This run uses the IHP SG13G2 PDK with a modified .lib file. The gates' delay, capacitance and power values were changed, so the results differ from those of the original IHP SG13G2. The other PDK files (.lef, .gds, wire RC) are unchanged.

## config.mk

```make
export PLATFORM = ihp-sg13g2
export DESIGN_NAME = transmitter_flat
export DESIGN_NICKNAME = d
export VERILOG_FILES = /design/src/rtl/tx_if.sv /design/src/rtl/transmitter.sv /design/src/flat_wrapper.sv
export SDC_FILE = /design/constraint.sdc
export NUM_CORES = 1
export LEC_CHECK = 0
export BUFFER_PORTS_ARGS = -buffer_cell sg13g2_buf_2
export CORE_MARGIN = 17
export CORE_UTILIZATION = 55
export CTS_CLUSTER_SIZE = 7
export DETAILED_ROUTE_END_ITERATION = 16
export GPL_TIMING_DRIVEN = 0
export LIB_FILES = /design/modified/sg13g2_stdcell_typ_1p20V_25C.lib
export PLACE_DENSITY = 0.84
export SETUP_SLACK_MARGIN = 0.02
export SLEW_MARGIN = 20
export SYNTH_ARGS = -nofsm -noshare
export SYNTH_HDL_FRONTEND = slang
export SYNTH_SLANG_ARGS = --single-unit
```

## constraint.sdc

```tcl
create_clock -name clk -period 4.6 [get_ports clk]
set_input_delay 0.92 -clock clk [delete_from_list [all_inputs] [get_ports clk]]
set_output_delay 0.92 -clock clk [all_outputs]
set_load 0.005 [all_outputs]
```

## src/rtl/tx_if.sv

```systemverilog
// Transmitter host-side bus: baud tick, byte write strobe, serial line and buffer status.
// The master modport is the host/driver side; the slave modport is the transmitter.
interface tx_if;
    logic       txEnable;
    logic [7:0] tx_data;
    logic       load;
    logic       TxD;
    logic       TBR;

    modport master (
        output txEnable,
        output tx_data,
        output load,
        input  TxD,
        input  TBR
    );

    modport slave (
        input  txEnable,
        input  tx_data,
        input  load,
        output TxD,
        output TBR
    );
endinterface

```

## src/rtl/transmitter.sv

```systemverilog
// UART transmitter: 8-bit holding buffer feeding a frame shift register.
// Each bit is held for 16 txEnable ticks and bits go out LSB first.
// Optional macro TX_PARITY_EN adds an even-parity bit after the data (8E1);
// when it is undefined the frame is 8N1.
module transmitter (
    input  logic clk,
    input  logic rst,
    tx_if.slave  bus
);

`ifdef TX_PARITY_EN
    localparam int FRAME_W = 11;

    typedef enum logic [2:0] {
        IDLE   = 3'd0,
        START  = 3'd1,
        DATA   = 3'd2,
        PARITY = 3'd3,
        STOP   = 3'd4
    } state_t;

    // Even parity over the data byte: the bit that makes the total count of ones even.
    function automatic logic even_parity(input logic [7:0] d);
        return ^d;
    endfunction
`else
    localparam int FRAME_W = 10;

    typedef enum logic [2:0] {
        IDLE  = 3'd0,
        START = 3'd1,
        DATA  = 3'd2,
        STOP  = 3'd3
    } state_t;
`endif

    state_t               state_r;
    logic [7:0]           buf_r;
    logic                 buf_full_r;
    logic                 tbr_r;
    logic                 txd_r;
    logic [3:0]           tick_r;
    logic [2:0]           bit_idx_r;
    logic [FRAME_W-1:0]   shift_r;
    logic [FRAME_W-1:0]   frame_s;
    logic                 last_tick_s;

    // Frame image in transmit order: bit 0 is the start bit, the top bit is the stop bit.
    always_comb begin
        frame_s = '1;
`ifdef TX_PARITY_EN
        frame_s = {1'b1, even_parity(buf_r), buf_r, 1'b0};
`else
        frame_s = {1'b1, buf_r, 1'b0};
`endif
    end

    // The 16th tick of a bit period: the bit ends on this edge.
    always_comb begin
        last_tick_s = 1'b0;
        if (bus.txEnable && (tick_r == 4'd15)) begin
            last_tick_s = 1'b1;
        end else begin
            last_tick_s = 1'b0;
        end
    end

    // Holding buffer, frame FSM, bit timing and the registered serial line.
    always_ff @(posedge clk) begin
        if (rst) begin
            state_r    <= IDLE;
            buf_r      <= 8'h00;
            buf_full_r <= 1'b0;
            tbr_r      <= 1'b1;
            txd_r      <= 1'b1;
            tick_r     <= 4'd0;
            bit_idx_r  <= 3'd0;
            shift_r    <= '1;
        end else begin
            // A write is only taken while the holding buffer is empty.
            if (bus.load && tbr_r) begin
                buf_r      <= bus.tx_data;
                buf_full_r <= 1'b1;
                tbr_r      <= 1'b0;
            end

            case (state_r)
                IDLE: begin
                    txd_r     <= 1'b1;
                    tick_r    <= 4'd0;
                    bit_idx_r <= 3'd0;
                    if (buf_full_r) begin
                        shift_r    <= frame_s;
                        txd_r      <= 1'b0;
                        buf_full_r <= 1'b0;
                        tbr_r      <= 1'b1;
                        state_r    <= START;
                    end
                end
                START: begin
                    if (last_tick_s) begin
                        tick_r    <= 4'd0;
                        bit_idx_r <= 3'd0;
                        shift_r   <= {1'b1, shift_r[FRAME_W-1:1]};
                        txd_r     <= shift_r[1];
                        state_r   <= DATA;
                    end else if (bus.txEnable) begin
                        tick_r <= tick_r + 4'd1;
                    end
                end
                DATA: begin
                    if (last_tick_s) begin
                        tick_r  <= 4'd0;
                        shift_r <= {1'b1, shift_r[FRAME_W-1:1]};
                        txd_r   <= shift_r[1];
                        if (bit_idx_r == 3'd7) begin
                            bit_idx_r <= 3'd0;
`ifdef TX_PARITY_EN
                            state_r   <= PARITY;
`else
                            state_r   <= STOP;
`endif
                        end else begin
                            bit_idx_r <= bit_idx_r + 3'd1;
                        end
                    end else if (bus.txEnable) begin
                        tick_r <= tick_r + 4'd1;
                    end
                end
`ifdef TX_PARITY_EN
                PARITY: begin
                    if (last_tick_s) begin
                        tick_r    <= 4'd0;
                        bit_idx_r <= 3'd0;
                        shift_r   <= {1'b1, shift_r[FRAME_W-1:1]};
                        txd_r     <= shift_r[1];
                        state_r   <= STOP;
                    end else if (bus.txEnable) begin
                        tick_r <= tick_r + 4'd1;
                    end
                end
`endif
                STOP: begin
                    if (last_tick_s) begin
                        tick_r    <= 4'd0;
                        bit_idx_r <= 3'd0;
                        if (buf_full_r) begin
                            // Next byte already waiting: start bit follows the stop bit directly.
                            shift_r    <= frame_s;
                            txd_r      <= 1'b0;
                            buf_full_r <= 1'b0;
                            tbr_r      <= 1'b1;
                            state_r    <= START;
                        end else begin
                            shift_r <= '1;
                            txd_r   <= 1'b1;
                            state_r <= IDLE;
                        end
                    end else if (bus.txEnable) begin
                        tick_r <= tick_r + 4'd1;
                    end
                end
                default: begin
                    state_r   <= IDLE;
                    txd_r     <= 1'b1;
                    tick_r    <= 4'd0;
                    bit_idx_r <= 3'd0;
                    shift_r   <= '1;
                end
            endcase
        end
    end

    assign bus.TxD = txd_r;
    assign bus.TBR = tbr_r;

endmodule
```

## src/flat_wrapper.sv

```systemverilog
// flat-port wrapper written by rule: the top's interface ports become plain ports
module transmitter_flat 
  (clk, rst, bus_txEnable, bus_tx_data, bus_load, bus_TxD, bus_TBR);
  tx_if bus_i ();
  input  logic clk;
  input  logic rst;
  input wire logic [$bits(bus_i.txEnable)-1:0] bus_txEnable;
  input wire logic [$bits(bus_i.tx_data)-1:0] bus_tx_data;
  input wire logic [$bits(bus_i.load)-1:0] bus_load;
  output wire logic [$bits(bus_i.TxD)-1:0] bus_TxD;
  output wire logic [$bits(bus_i.TBR)-1:0] bus_TBR;
  assign bus_i.txEnable = bus_txEnable;
  assign bus_i.tx_data = bus_tx_data;
  assign bus_i.load = bus_load;
  assign bus_TxD = bus_i.TxD;
  assign bus_TBR = bus_i.TBR;
  transmitter u_core (.clk(clk), .rst(rst), .bus(bus_i));
endmodule
```

## ihp-sg13g2_excerpts/config.mk

```make
# Excerpt of ihp-sg13g2/config.mk
# A value set with ?= is a default, which the design's own settings replace.
export DONT_USE_CELLS += \
sg13g2_lgcp_1 \
sg13g2_sighold \
sg13g2_slgcp_1 \
sg13g2_dfrbp_2
export IO_PLACER_V ?= Metal2
export IO_PLACER_H ?= Metal3
export CORE_MARGIN ?= 17.5
export PLACE_DENSITY ?= 0.65
export MIN_ROUTING_LAYER    ?= Metal2
export MAX_ROUTING_LAYER    ?= Metal5
```

## ihp-sg13g2_excerpts/tech.lef

```lef
# Excerpt of ihp-sg13g2/lef/sg13g2_tech.lef
LAYER Metal1
  TYPE ROUTING ;
  DIRECTION HORIZONTAL ;
  PITCH 0.42 ;
  WIDTH 0.16 ;
END Metal1
LAYER Metal2
  TYPE ROUTING ;
  DIRECTION VERTICAL ;
  PITCH 0.48 ;
  WIDTH 0.20 ;
END Metal2
LAYER Metal3
  TYPE ROUTING ;
  DIRECTION HORIZONTAL ;
  PITCH 0.42 ;
  WIDTH 0.20 ;
END Metal3
LAYER Metal4
  TYPE ROUTING ;
  DIRECTION VERTICAL ;
  PITCH 0.48 ;
  WIDTH 0.20 ;
END Metal4
LAYER Metal5
  TYPE ROUTING ;
  DIRECTION HORIZONTAL ;
  PITCH 0.42 ;
  WIDTH 0.20 ;
END Metal5
# Excerpt of ihp-sg13g2/lef/sg13g2_stdcell.lef
SITE CoreSite
  CLASS CORE ;
  SIZE 0.48 BY 3.78 ;
END CoreSite
```

## ihp-sg13g2_excerpts/setRC.tcl

```tcl
# Excerpt of ihp-sg13g2/setRC.tcl
# Resistance in kohm and capacitance in pF, per um of wire. Final timing uses extracted values instead.
set_layer_rc -layer Metal2 -resistance 2.53519E-03 -capacitance 1.69121E-04
set_layer_rc -layer Metal3 -resistance 1.54329E-03 -capacitance 1.82832E-04
set_layer_rc -layer Metal4 -resistance 6.31424E-04 -capacitance 1.66454E-04
set_layer_rc -layer Metal5 -resistance 6.84051E-04 -capacitance 8.57431E-05
set_wire_rc -signal -resistance 2.07259E-03 -capacitance 1.73072E-04
set_wire_rc -clock -resistance 2.48603E-03 -capacitance 1.44812E-04
```

## ihp-sg13g2_excerpts/modified/cells.lib

```liberty
/* Modified .lib (not the original IHP SG13G2 values) */
/* Excerpt of the modified library that the flow read. Cells: for some kinds of gate, the type with
   the most instances after synthesis (run 1). It also covers part of the worst setup path after
   synthesis (run 1). Some of that path's arcs have their delay table, with only the index points
   near the path's slews and loads. Where several tables fit an arc's edges, the slowest sets its
   delay; tables that set no delay on this path are left out. Further tables are examples, with
   their first few index points only. Other cells, attributes and tables are omitted. */
/* /design/modified/sg13g2_stdcell_typ_1p20V_25C.lib (modified) */
library (sg13g2_stdcell_typ_1p20V_25C) {
  delay_model : table_lookup;
  capacitive_load_unit (1,pf);
  leakage_power_unit : "1pW";
  time_unit : "1ns";
  voltage_unit : "1V";
  nom_voltage : 1.2;
  power_lut_template (POWER_7x7ds1) {
    variable_1 : input_transition_time;
    variable_2 : total_output_net_capacitance;
  }
  lu_table_template (TIMING_DELAY_7x7ds1) {
    variable_1 : input_net_transition;
    variable_2 : total_output_net_capacitance;
  }
  power_lut_template (passive_POWER_7x1ds1) {
    variable_1 : input_transition_time;
  }
  cell (sg13g2_a21oi_1) {
    area : 9.072;
    cell_leakage_power : 121.346;
    pin (Y) {
      direction : "output";
      function : "!((A1*A2)+B1)";
      max_capacitance : 0.3;
      internal_power () {
        related_pin : "B1";
        rise_power (POWER_7x7ds1) {
          index_1 ("0.0186, 0.0966, 0.174");
          index_2 ("0.001, 0.0234");
          values ( \
            "0.00209454, 0.00251245", \
            "0.00203902, 0.00228001", \
            "0.00218285, 0.00220851" \
          );
        }
      }
    }
    pin (A1) {
      direction : "input";
      capacitance : 0.00304406;
    }
    pin (A2) {
      direction : "input";
      capacitance : 0.00307998;
    }
    pin (B1) {
      direction : "input";
      capacitance : 0.00290707;
    }
  }
  cell (sg13g2_a221oi_1) {
    area : 14.5152;
    pin (Y) {
      direction : "output";
      function : "!((A1*A2)+(B1*B2)+C1)";
      max_capacitance : 0.3;
      timing () {
        related_pin : "A1";
        timing_sense : negative_unate;
        timing_type : combinational;
        when : "(A2 * B1 * !B2 * !C1)";
        cell_rise (TIMING_DELAY_7x7ds1) {
          index_1 ("0.0186, 0.0966, 0.174");
          index_2 ("0.001, 0.0234, 0.039");
          values ( \
            "0.133487, 0.384188, 0.556151", \
            "0.168921, 0.42225, 0.594641", \
            "0.193514, 0.450941, 0.623699" \
          );
        }
      }
    }
    pin (A1) {
      direction : "input";
      capacitance : 0.00299622;
    }
    pin (A2) {
      direction : "input";
      capacitance : 0.00303249;
    }
    pin (B1) {
      direction : "input";
      capacitance : 0.00295378;
    }
    pin (B2) {
      direction : "input";
      capacitance : 0.0030508;
    }
    pin (C1) {
      direction : "input";
      capacitance : 0.00288446;
    }
  }
  cell (sg13g2_and2_1) {
    area : 9.072;
    cell_leakage_power : 165.132;
    pin (X) {
      direction : "output";
      function : "(A*B)";
      max_capacitance : 0.3;
    }
    pin (A) {
      direction : "input";
      capacitance : 0.00246628;
    }
    pin (B) {
      direction : "input";
      capacitance : 0.00246004;
    }
  }
  cell (sg13g2_and2_2) {
    area : 10.8864;
    pin (X) {
      direction : "output";
      function : "(A*B)";
      max_capacitance : 0.6;
      timing () {
        related_pin : "B";
        timing_sense : positive_unate;
        timing_type : combinational;
        cell_rise (TIMING_DELAY_7x7ds1) {
          index_1 ("0.0966, 0.174");
          index_2 ("0.001, 0.0468");
          values ( \
            "0.229173, 0.379188", \
            "0.276201, 0.429569" \
          );
        }
      }
    }
    pin (A) {
      direction : "input";
      capacitance : 0.00246248;
    }
    pin (B) {
      direction : "input";
      capacitance : 0.00247662;
    }
  }
  cell (sg13g2_and4_1) {
    area : 14.5152;
    pin (X) {
      direction : "output";
      function : "(A*B*C*D)";
      max_capacitance : 0.3;
      timing () {
        related_pin : "B";
        timing_sense : positive_unate;
        timing_type : combinational;
        cell_rise (TIMING_DELAY_7x7ds1) {
          index_1 ("0.0186, 0.0966, 0.174");
          index_2 ("0.001, 0.0234");
          values ( \
            "0.243684, 0.402622", \
            "0.299958, 0.459441", \
            "0.34487, 0.507143" \
          );
        }
      }
    }
    pin (A) {
      direction : "input";
      capacitance : 0.00229868;
    }
    pin (B) {
      direction : "input";
      capacitance : 0.00242092;
    }
    pin (C) {
      direction : "input";
      capacitance : 0.00241645;
    }
    pin (D) {
      direction : "input";
      capacitance : 0.00242418;
    }
  }
  cell (sg13g2_buf_1) {
    area : 7.2576;
    cell_leakage_power : 193.055;
    pin (X) {
      direction : "output";
      function : "A";
      max_capacitance : 0.3;
    }
    pin (A) {
      direction : "input";
      capacitance : 0.00289714;
    }
  }
  cell (sg13g2_buf_2) {
    area : 9.072;
    pin (X) {
      direction : "output";
      function : "A";
      max_capacitance : 0.6;
      timing () {
        related_pin : "A";
        timing_sense : positive_unate;
        timing_type : combinational;
        cell_rise (TIMING_DELAY_7x7ds1) {
          index_1 ("0.0186, 0.0966");
          index_2 ("0.001, 0.0468");
          values ( \
            "0.108212, 0.24357", \
            "0.180471, 0.317915" \
          );
        }
      }
    }
    pin (A) {
      direction : "input";
      capacitance : 0.00335265;
    }
  }
  cell (sg13g2_buf_8) {
    area : 23.5872;
    pin (X) {
      direction : "output";
      function : "A";
      max_capacitance : 2.4;
      timing () {
        related_pin : "A";
        timing_sense : positive_unate;
        timing_type : combinational;
        cell_rise (TIMING_DELAY_7x7ds1) {
          index_1 ("0.0186, 0.0966");
          index_2 ("0.001, 0.1872, 0.312");
          values ( \
            "0.10783, 0.248412, 0.333076", \
            "0.1808, 0.323651, 0.408027" \
          );
        }
      }
    }
    pin (A) {
      direction : "input";
      capacitance : 0.0109642;
    }
  }
  cell (sg13g2_dfrbpq_1) {
    area : 48.9888;
    cell_leakage_power : 602.409;
    pin (Q) {
      direction : "output";
      function : "IQ";
      max_capacitance : 0.3;
      timing () {
        related_pin : "CLK";
        timing_sense : non_unate;
        timing_type : rising_edge;
        cell_rise (TIMING_DELAY_7x7ds1) {
          index_1 ("0.0186, 0.0966");
          index_2 ("0.001, 0.0234");
          values ( \
            "0.218837, 0.310178", \
            "0.271436, 0.363583" \
          );
        }
      }
    }
    pin (CLK) {
      direction : "input";
      capacitance : 0.0034344;
      internal_power () {
        rise_power (passive_POWER_7x1ds1) {
          index_1 ("0.0186, 0.0966, 0.174");
          values ( \
            "0.0106049, 0.0102341, 0.0102594" \
          );
        }
      }
    }
    pin (D) {
      direction : "input";
      capacitance : 0.00176033;
    }
    pin (RESET_B) {
      direction : "input";
      capacitance : 0.00630746;
    }
    ff (IQ,IQN) {
      clear : "RESET_B'";
      clocked_on : "CLK";
      next_state : "D";
    }
  }
  cell (sg13g2_inv_1) {
    area : 5.4432;
    cell_leakage_power : 93.8748;
    pin (Y) {
      direction : "output";
      function : "!(A)";
      max_capacitance : 0.3;
      timing () {
        related_pin : "A";
        timing_sense : negative_unate;
        timing_type : combinational;
        cell_rise (TIMING_DELAY_7x7ds1) {
          index_1 ("0.0186, 0.0966");
          index_2 ("0.001, 0.0234, 0.039");
          values ( \
            "0.0411294, 0.169794, 0.256274", \
            "0.0796668, 0.254758, 0.344684" \
          );
        }
      }
    }
    pin (A) {
      direction : "input";
      capacitance : 0.00421515;
    }
  }
  cell (sg13g2_nand3_1) {
    area : 9.072;
    cell_leakage_power : 136.008;
    pin (Y) {
      direction : "output";
      function : "!(A*B*C)";
      max_capacitance : 0.3;
      internal_power () {
        related_pin : "C";
        rise_power (POWER_7x7ds1) {
          index_1 ("0.0186, 0.0966");
          index_2 ("0.001, 0.0234, 0.039");
          values ( \
            "0.00202568, 0.00203595, 0.00200183", \
            "0.00184282, 0.00194405, 0.00193906" \
          );
        }
      }
    }
    pin (A) {
      direction : "input";
      capacitance : 0.00296616;
    }
    pin (B) {
      direction : "input";
      capacitance : 0.00309977;
    }
    pin (C) {
      direction : "input";
      capacitance : 0.00306855;
    }
  }
  cell (sg13g2_nand4_1) {
    area : 10.8864;
    pin (Y) {
      direction : "output";
      function : "!(A*B*C*D)";
      max_capacitance : 0.3;
      timing () {
        related_pin : "C";
        timing_sense : negative_unate;
        timing_type : combinational;
        cell_fall (TIMING_DELAY_7x7ds1) {
          index_1 ("0.0186, 0.0966, 0.174");
          index_2 ("0.001, 0.0234");
          values ( \
            "0.152836, 0.49623", \
            "0.202341, 0.554107", \
            "0.236933, 0.604418" \
          );
        }
      }
    }
    pin (A) {
      direction : "input";
      capacitance : 0.00295716;
    }
    pin (B) {
      direction : "input";
      capacitance : 0.00310065;
    }
    pin (C) {
      direction : "input";
      capacitance : 0.00311994;
    }
    pin (D) {
      direction : "input";
      capacitance : 0.00308932;
    }
  }
  cell (sg13g2_nor2_1) {
    area : 7.2576;
    cell_leakage_power : 102.825;
    pin (Y) {
      direction : "output";
      function : "!(A+B)";
      max_capacitance : 0.3;
      timing () {
        related_pin : "A";
        timing_sense : negative_unate;
        timing_type : combinational;
        cell_rise (TIMING_DELAY_7x7ds1) {
          index_1 ("0.0186, 0.0966, 0.174");
          index_2 ("0.001, 0.0234, 0.039");
          values ( \
            "0.0566297, 0.233438, 0.35464", \
            "0.0885743, 0.275454, 0.397063", \
            "0.105932, 0.312115, 0.435275" \
          );
        }
      }
    }
    pin (A) {
      direction : "input";
      capacitance : 0.00307109;
    }
    pin (B) {
      direction : "input";
      capacitance : 0.00294825;
    }
  }
  cell (sg13g2_o21ai_1) {
    area : 9.072;
    cell_leakage_power : 282.407;
    pin (Y) {
      direction : "output";
      function : "!((A1+A2)*B1)";
      max_capacitance : 0.3;
      timing () {
        related_pin : "A1";
        timing_sense : negative_unate;
        timing_type : combinational;
        cell_rise (TIMING_DELAY_7x7ds1) {
          index_1 ("0.0186, 0.0966, 0.174");
          index_2 ("0.001, 0.0234");
          values ( \
            "0.0868939, 0.290715", \
            "0.123953, 0.332842", \
            "0.148049, 0.368895" \
          );
        }
      }
    }
    pin (A1) {
      direction : "input";
      capacitance : 0.00428187;
    }
    pin (A2) {
      direction : "input";
      capacitance : 0.00424256;
    }
    pin (B1) {
      direction : "input";
      capacitance : 0.00407623;
    }
  }
  cell (sg13g2_or2_1) {
    area : 9.072;
    cell_leakage_power : 175.789;
    pin (X) {
      direction : "output";
      function : "(A+B)";
      max_capacitance : 0.3;
      timing () {
        related_pin : "A";
        timing_sense : positive_unate;
        timing_type : combinational;
        cell_rise (TIMING_DELAY_7x7ds1) {
          index_1 ("0.0186, 0.0966");
          index_2 ("0.001, 0.0234, 0.039");
          values ( \
            "0.0715857, 0.155373, 0.210533", \
            "0.118784, 0.203236, 0.258463" \
          );
        }
      }
    }
    pin (A) {
      direction : "input";
      capacitance : 0.00264156;
    }
    pin (B) {
      direction : "input";
      capacitance : 0.00245792;
    }
  }
  cell (sg13g2_tiehi) {
    area : 7.2576;
    cell_leakage_power : 84.1958;
    pin (L_HI) {
      direction : "output";
      function : "1";
    }
  }
  cell (sg13g2_xor2_1) {
    area : 14.5152;
    cell_leakage_power : 380.723;
    pin (X) {
      direction : "output";
      function : "(A^B)";
      max_capacitance : 0.3;
      timing () {
        related_pin : "A";
        timing_sense : non_unate;
        timing_type : combinational;
        cell_rise (TIMING_DELAY_7x7ds1) {
          index_1 ("0.0186, 0.0966");
          index_2 ("0.001, 0.0234, 0.039");
          values ( \
            "0.0916129, 0.297441, 0.438411", \
            "0.13625, 0.349077, 0.490506" \
          );
        }
      }
    }
    pin (A) {
      direction : "input";
      capacitance : 0.00798593;
    }
    pin (B) {
      direction : "input";
      capacitance : 0.0071385;
    }
  }
}
```

# results with the modified .lib
# Word-level counts from Yosys, hierarchy flattened
# Index checks and enable logic that the tools add are counted.
[classes]
addsub = 2
n_eq_ne = 12
n_mux = 29
n_bitwise = 1
n_reduce_logical = 11
[op_table]
columns = ["operator", "count"]
rows = [
  ["10-bit 2-to-1 mux", 3],
  ["10-bit one-hot mux with 3 select lines", 1],
  ["3-bit 2-to-1 mux", 8],
  ["2-bit by 1-bit != test with 1-bit output (second input constant)", 7],
  ["3-bit one-hot mux with 4 select lines", 1],
  ["1-bit 2-to-1 mux", 11],
  ["9-bit 2-to-1 mux", 1],
  ["3-bit by 2-bit == test with 1-bit output (second input constant)", 2],
  ["3-bit one-hot mux with 2 select lines", 1],
  ["3-bit OR reduction", 2],
  ["5-bit AND reduction", 1],
  ["4-bit by 1-bit adder with 4-bit output (second input constant)", 1],
  ["4-bit == test (second input constant)", 1],
  ["1-bit one-hot mux with 2 select lines", 2],
  ["2-bit AND reduction", 2],
  ["2-bit OR reduction", 2],
  ["3-bit by 1-bit adder with 3-bit output (second input constant)", 1],
  ["3-bit by 1-bit == test with 1-bit output (second input constant)", 1],
  ["3-bit == test (second input constant)", 1],
  ["3-bit logical NOT", 1],
  ["1-bit one-hot mux with 3 select lines", 1],
  ["3-bit AND reduction", 1],
  ["1-bit logical AND", 2],
  ["1-bit inverter", 1],
]
[totals]
reg_bits = 31
input_bits = 12
output_inout_bits = 2

# Depth between registers and ports, before layout
# Gate-level depths: netlist (run 1).
[logic_depth]
word_depth = 5
mapped_depth = 6
depth_no_buf = 4

# Least setup slack after synthesis (run 1)
# No wires, ideal clock.
[synth_timing]
kind = "in2reg"
start = "input port bus_txEnable"
end = "register u_core.state_r[0]"
setup_ns = 0.206
arrival_time_ns = 2.242
slack_ns = 2.152
path_stages = 6
n_path_buf = 2
path_cell_list = "and4_1 > buf_2 > and2_2 > buf_8 > nand4_1 > a221oi_1"
[synth_between]
elab_chain_cells = 4
elab_cells_between_ends = 6
cone_classes = "3 x eq/ne; 1 x mux; 2 x reduce/logical"
[synth_rtl]
columns = ["item", "line_no", "source"]
rows = [
  ["from (decl)", "flat_wrapper.sv:7", "input wire logic [$bits(bus_i.txEnable)-1:0] bus_txEnable;"],
  ["1-bit logical AND *", "transmitter.sv:61", "if (bus.txEnable && (tick_r == 4'd15)) begin"],
  ["1-bit 2-to-1 mux *", "transmitter.sv:61", ""],
  ["2-bit by 1-bit != test with 1-bit output (no line)", "n/a", ""],
  ["5-bit AND reduction (no line) *", "n/a", ""],
  ["to (signal assigned)", "transmitter.sv:71", "state_r <= IDLE;"],
  ["to (signal assigned)", "transmitter.sv:97", "state_r <= START;"],
  ["to (signal assigned)", "transmitter.sv:106", "state_r <= DATA;"],
  ["to (decl)", "transmitter.sv:37", "state_t state_r;"],
]
# Every way passes the cells marked *; elsewhere a longest branch is shown, timed or not.
# A chain may end at the register's enable or synchronous reset.

# Worst setup path after layout (run 1)
[layout_timing]
start = "input port bus_txEnable"
end = "register u_core.shift_r[8]"
[layout_between]
elab_chain_cells = 4
elab_cells_between_ends = 5
cone_classes = "2 x eq/ne; 1 x mux; 2 x reduce/logical"
[layout_rtl]
columns = ["item", "line_no", "source"]
rows = [
  ["1-bit logical AND *", "transmitter.sv:61", ""],
  ["1-bit 2-to-1 mux *", "transmitter.sv:61", ""],
  ["2-bit by 1-bit != test with 1-bit output (no line)", "n/a", ""],
  ["3-bit AND reduction (no line) *", "n/a", ""],
  ["to (signal assigned)", "transmitter.sv:93", "shift_r <= frame_s;"],
  ["to (signal assigned)", "transmitter.sv:104", "shift_r <= {1'b1, shift_r[FRAME_W-1:1]};"],
  ["to (signal assigned)", "transmitter.sv:114", "shift_r <= {1'b1, shift_r[FRAME_W-1:1]};"],
  ["to (decl)", "transmitter.sv:44", "logic [FRAME_W-1:0] shift_r;"],
]
# Marked as above.

# Cells and area after synthesis (run 1), for the excerpt's cell types
[synth_cells_by_type]
columns = ["lib_cell", "count", "total_area_um2"]
rows = [
  ["nand3_1", 34, 308.4],
  ["dfrbpq_1", 28, 1371.7],
  ["a21oi_1", 22, 199.6],
  ["buf_1", 9, 65.3],
  ["or2_1", 8, 72.6],
  ["nor2_1", 8, 58.1],
  ["and2_1", 7, 63.5],
  ["o21ai_1", 7, 63.5],
  ["inv_1", 7, 38.1],
  ["xor2_1", 3, 43.5],
  ["buf_2", 3, 27.2],
  ["a221oi_1", 2, 29.0],
  ["and4_1", 2, 29.0],
  ["buf_8", 1, 23.6],
  ["and2_2", 1, 10.9],
  ["nand4_1", 1, 10.9],
  ["tiehi", 1, 7.3],
  ["types not in the excerpt (12)", 52, 522.4],
  ["total", 196, 2944.6],
]

# Cell delays on the worst setup path before layout (run 1)
# No wires, ideal clock.
[synth_launch]
kind = "in2reg"
port_arrival_ns = 0.9200
[synth_path_arcs]
columns = ["lib_cell", "arc", "edges", "input_slew_ns", "fanout", "load_pF", "arc_delay_ns", "out_arrival_ns"]
rows = [
  ["and4_1", "B -> X", "rise -> rise", 0.0000, 1, 0.0034, 0.2473, 1.1673],
  ["buf_2", "A -> X", "rise -> rise", 0.0791, 5, 0.0190, 0.2180, 1.3854],
  ["and2_2", "B -> X", "rise -> rise", 0.1000, 1, 0.0112, 0.2645, 1.6498],
  ["buf_8", "A -> X", "rise -> rise", 0.0852, 8, 0.0250, 0.1885, 1.8384],
  ["nand4_1", "C -> Y", "rise -> fall", 0.0558, 1, 0.0030, 0.2078, 2.0462],
  ["a221oi_1", "A1 -> Y", "fall -> rise", 0.1545, 1, 0.0018, 0.1959, 2.2420],
]
[synth_path_end]
arrival_time_ns = 2.2420
required_time_ns = 4.3939
slack_ns = 2.1519

# results with the modified .lib
==> flow_summary.ini, run 1 <==
[global_route]
antenna_found_initial = 0
grt_max_degree = 9
grt_pass1_wl_mm = 8.791
grt_usage_pct = 6.883
gr-total-overflow = 0
grt_pass1_vias = 1518

[layout]
nFillCells = 251
layout.nets = 266
drive_above_1_share_pct = 9.921
antennaDiodeCount = 0
layout_commonest_cell = nand3_1
area_delta_synth_final_pct = 15.83
mostFrequentLayoutCells = nand3_1, dfrbpq_1, tiehi
stdcell_count = 252

[floorplanning]
die_y_um = 107.2
taps = 0
die_w_um = 107.2
dieArea_sq_um = 11490
initial_core_util_pct = 59.71
io_pins = 14
rows = 18
design.core.area_sq_um = 4932

[pwr]
leakage_nw = 153.1
peakVddDrop_uv = 1550
power_density_nw_per_um2 = 141.6

[logic_synthesis]
synth_area_per_cell_sq_um = 15.02
syn_inst = 196
synth_compound_area_share_pct = 14.84
synth.distinct_cells = 29
ys_seq_area_share_pct = 46.58
synthSimpleGateAreaFrac_pct = 29.64
synth_comb_area_leader = simple AND/OR/NAND/NOR gates
ys_ff_latch = 28
synthXorXnorAreaFrac_pct = 2.465
synth_area_sq_um = 2945
ys_warn_count = 1
muxShareOfSynthArea_pct = 0

[placement]
dp_hpwl_mm = 3.993
gp_congestion = 0.4975
io_buffers = 13
dp.cells = 247

[hold_path]
whs_path_depth = 2
min_path_type = flip-flop to flip-flop
holdPathEnd = u_core.buf_r[1]
holdCritStartpoint = u_core.buf_r[1]

[clocking]
insertion_delay_ns = 0.44
clk_root_buffer_cell = buf_4
cts_tree = done
clockBufferDepth = 2
clock-sinks = 28
cts_hold_buffers = 0
path_clk_slew_ns = 0.10
cts_max_level = 2
cts_setup_buffers = 0
cts_buffers = 5
ctsResizeCount = 0

[sta]
finalMaxSlewViolations = 0
hold_viol_final = 0
rsz0062_at_grt = false
tightest_slew_ns = 0.5006
fmax_ghz = 0.3606
drv_fanout = 0
slew_headroom_pct = 80.04
setup_tns_ns = 0
finClkSkew_ns = 0.01031
fin_crit_ns = 2.773
min_period_over_period_pct = 60.28
setup_viol = 0

[critical_path]
crit_buf_inv = 4
rr_startpoint = u_core.tick_r[0]
cp-end-kind = flip-flop
max_stage_delay_ns = 0.36
required_ns = 4.87
slowest_stage = buf_1
cp_cell_sequence = buf_2 -> and4_1 -> buf_2 -> nand2_1 -> buf_4 -> buf_1 -> o21ai_1 -> o21ai_1
worstReg2RegEnd = u_core.shift_r[8]
r2r_setup_slack_ns = 2.11
cp-start-kind = input port
path_delay_family = buffers and inverters
path_class = input port to flip-flop
crit_arrival_ns = 3.04
reg2reg_depth = 7
cp_max_fo = 8

[detailed_routing]
drt_iter0_drc = 114
drc = 0
wl_per_cell_um = 20.95
drtPass1Iterations = 4
vias = 1474
drt_wl_total_mm = 5.280
ant_nets = 0
viasPerCell = 5.849

[outcome]
outcome = finished clean

[job]
max-cap-violations = 0
==> metal layers <==
layer / vias to the layer above / global-route usage (%) / routed length [um]
Metal3: 35 / 10.79 / 2284
Metal1: 789 / - / -
Metal4: 2 / 0.1704 / 167
Metal2: 648 / 17.38 / 2815
Metal5: - / 0 / 13
==> cell type report <==
cell class | count | area (sq um) | area share, %
sequential | 28 | 1372 | 40.21
timing repair buffer | 24 | 197.8 | 5.798
buffer | 15 | 145.2 | 4.255
inverter | 7 | 38.10 | 1.117
clock buffer | 5 | 72.58 | 2.128
multi-input combinational | 145 | 1383 | 40.53
tie | 28 | 203.2 | 5.957
==> cells in the mapped netlist, drive strengths merged <==
master	n	area, sq um
inv	7	38.10
nand2b	2	18.14
and4	2	29.03
nor4	1	10.89
a21o	8	101.6
nor2b	1	9.072
nand3b	6	76.20
xor2	3	43.55
a221oi	2	29.03
nand4	1	10.89
nor2	8	58.06
o21ai	7	63.50
or4	1	14.52
xnor2	2	29.03
nor3	2	18.14
a21oi	22	199.6
or2	8	72.58
a22oi	4	43.39
and3	1	12.70
and2	8	74.39
buf	15	145.2
nand2	22	159.7
tiehi	1	7.258
nand3	34	308.4
dfrbpq	28	1372
==> through the flow <==
step                total power (W)  instance area, sq um  util, %  setup WS (ns)  hold slack (ns)
finish                    0.0004831                  3411    69.17          1.827           0.5103
global route              0.0005022                  3411    69.17          1.675           0.5618
CTS                       0.0004855                  3411    69.17          1.849           0.5146
detailed placement        0.0003864                  3339    67.70          1.388           0.4756
global placement          0.0003824                  3259    66.08          1.786           0.4499
floorplan                 0.0003680                  3141        -          2.152           0.4264
==> sequential cells by signal, indices dropped and copies added, names as in the netlist <==
register / cells
u_core.bus.TxD: 1
u_core.bit_idx_r: 3
u_core.buf_r: 8
u_core.shift_r: 8
u_core.state_r: 2
u_core.tick_r: 4
u_core.bus.TBR: 1
u_core.buf_full_r: 1
==> worst min-delay path: stages (launching register included) <==
cell      delay, ns
dfrbpq_1       0.30
nand2_1        0.08
a21oi_1        0.09
==> logic make-up after synthesis <==
family,after synthesis
compound gates,43
flops,28
other cells,1
buf+inv,22
xor+xnor,5
simple gates,97
==> worst max path at each step <==
| stage | from | to | slack, ns | depth (start not counted) |
|---|---|---|---|---|
| finish | bus_txEnable | u_core.shift_r[8] | 1.83 | 8 |
| global placement | bus_txEnable | u_core.shift_r[8] | 1.79 | 7 |
| detailed placement | bus_txEnable | u_core.shift_r[8] | 1.39 | 8 |
| floorplan | bus_txEnable | u_core.state_r[0] | 2.15 | 6 |
| CTS | bus_txEnable | u_core.shift_r[8] | 1.85 | 8 |
| global route | bus_txEnable | u_core.shift_r[8] | 1.67 | 8 |
==> power by group <==
group / switching [W] / internal, W / total, W
clock network: 0.0000553 / 0.0000480 / 0.000103
logic: 0.0000303 / 0.0000213 / 0.0000516
registers: 0.00000793 / 0.000320 / 0.000328
No activity file was read; power rests on OpenSTA's default activity.
==> inputs of run 2 (changes only) <==
- CORE_UTILIZATION: 55 -> 53
- PLACE_DENSITY: 0.84 -> 0.85
- clock period: 4.6 -> 2.3 ns (I/O delays scaled with it)
# results with the modified .lib
==> flow_summary.ini, run 2 (synthesized netlist as in run 1, its figures left out) <==
[detailed_routing]
vias = 1450
wl_per_cell_um = 21.46
ant_nets = 0
drtPass1Iterations = 4
viasPerCell = 5.754
drc = 0
drt_wl_total_mm = 5.407
drt_iter0_drc = 102

[placement]
dp_hpwl_mm = 4.216
gp_congestion = 0.4732
dp.cells = 247
place_area_sq_um = 3339
io_buffers = 13

[critical_path]
r2r_setup_slack_ns = 0.18
crit_arrival_ns = 2.35
path_class = flip-flop to flip-flop
cp-end-kind = flip-flop
cp_max_fo = 8
cp-start-kind = flip-flop
required_ns = 2.54
reg2reg_depth = 6
worstReg2RegEnd = u_core.state_r[0]
rr_startpoint = u_core.tick_r[1]

[global_route]
busiest_layer = Metal2
grt_pass1_wl_mm = 8.776
grt_pass1_vias = 1464
gr-total-overflow = 0
grt.metal4_usage_pct = 0
grt_usage_pct = 6.611
grt_use_metal2_pct = 17.36
grt_max_degree = 9
use_metal3_pct = 10.08
antenna_found_initial = 0

[floorplanning]
io_pins = 14
die_y_um = 108.5
initial_core_util_pct = 55.47
die_w_um = 108.5
taps = 0
design.core.area_sq_um = 5309
dieArea_sq_um = 11780
rows = 19

[clocking]
cts_max_level = 2
path_clk_slew_ns = 0.11
clock-sinks = 28
clk_root_buffer_cell = buf_4
cts_tree = done
cts_buffers = 5
insertion_delay_ns = 0.45
clockBufferDepth = 2

[layout]
stdcell_count = 252
layout.nets = 266
nFillCells = 294
drive_above_1_share_pct = 13.49
mostFrequentLayoutCells = nand3_1, dfrbpq_1, tiehi
layout_commonest_cell = nand3_1
stdcell_area_sq_um = 3451
fin_util_pct = 65.00
largestRegisters = u_core.buf_r (8), u_core.shift_r (8), u_core.tick_r (4)
area_delta_synth_final_pct = 17.19
antennaDiodeCount = 0

[sta]
finalMaxSlewViolations = 0
fmax_ghz = 0.4722
holdWs_ns = 0.3016
setup_viol = 0
drv_fanout = 0
tightest_slew_ns = 0.3899
fin_crit_ns = 2.118
rsz0062_at_grt = false
setup_tns_ns = 0
min_period_over_period_pct = 92.07
hold_viol_final = 0
finClkSkew_ns = 0.009277
slew_headroom_pct = 84.45

[hold_path]
holdCritStartpoint = bus_tx_data[7]
min_path_type = input port to flip-flop
holdPathEnd = u_core.buf_r[7]
whs_path_depth = 3

[outcome]
outcome = finished clean

[job]
max-cap-violations = 0

[pwr]
peakVddDrop_uv = 1948
leakage_nw = 183.8
power_density_nw_per_um2 = 281.5
run 2: cell types whose count changed in the layout (fill, tap and decap cells not counted):
cell     change
buf_1        -6
nand2_1      -2
nand2_2      +2
inv_1        -1
buf_4        +1
buf_8        +1
inv_2        +1
buf_2        +4
run 2: stage by stage:
stage | total power [W] | worst slack, ns
detailed placement | 0.0007740 | -0.4279
CTS | 0.0009735 | 0.07300
global route | 0.001012 | 0.02380
global placement | 0.0007636 | -0.04023
floorplan | 0.0007360 | 0.3119
finish | 0.0009715 | 0.1823
run 2: how the worst max path moves through the flow:
stage / start / endpoint / slack, ns / depth (start not counted)
floorplan: bus_txEnable / u_core.state_r[0] / 0.31 / 6
global placement: bus_txEnable / u_core.shift_r[6] / -0.04 / 7
detailed placement: bus_txEnable / u_core.state_r[1] / -0.43 / 8
CTS: u_core.state_r[0] / u_core.shift_r[2] / 0.07 / 8
global route: u_core.tick_r[1] / u_core.state_r[0] / 0.02 / 6
finish: u_core.tick_r[1] / u_core.state_r[0] / 0.18 / 6
run 2: cell type report:
cell class	instances	area [sq um]	share of cell area, %
buffer	14	139.7	4.048
multi-input combinational	145	1390	40.27
clock buffer	5	72.58	2.103
tie	28	203.2	5.889
sequential	28	1372	39.75
inverter	7	39.92	1.157
timing repair buffer	25	234.1	6.782
run 2: power breakdown:
| part | switching, W | internal [W] |
|---|---|---|
| Combinational | 0.0000617 | 0.0000465 |
| Sequential | 0.0000150 | 0.000640 |
| Clock | 0.000112 | 0.0000960 |
| Total | 0.000189 | 0.000783 |
run 2: timing repair:
| action | 4_1_cts | 5_1_grt |
|---|---|---|
| setup buffers | 0 | 1 |
| cloned | 0 | 0 |
| pin swaps | 0 | 1 |
| hold buffers | 0 | 0 |
| gates resized for setup | 5 | 7 |
| setup endpoints to repair | 12 | 11 |
run 2: critical path, stage by stage, from the launching register on:
cell      delay (ns)
dfrbpq_1        0.34
and4_1          0.34
buf_2           0.25
and2_2          0.29
buf_8           0.21
nand4_1         0.25
a221oi_1        0.25
run 2: metal layers:
metal   up-vias  routed length [um]
Metal3       41                2284
Metal5        -                   0
Metal4        0                 305
Metal1      786                   -
Metal2      623                2817
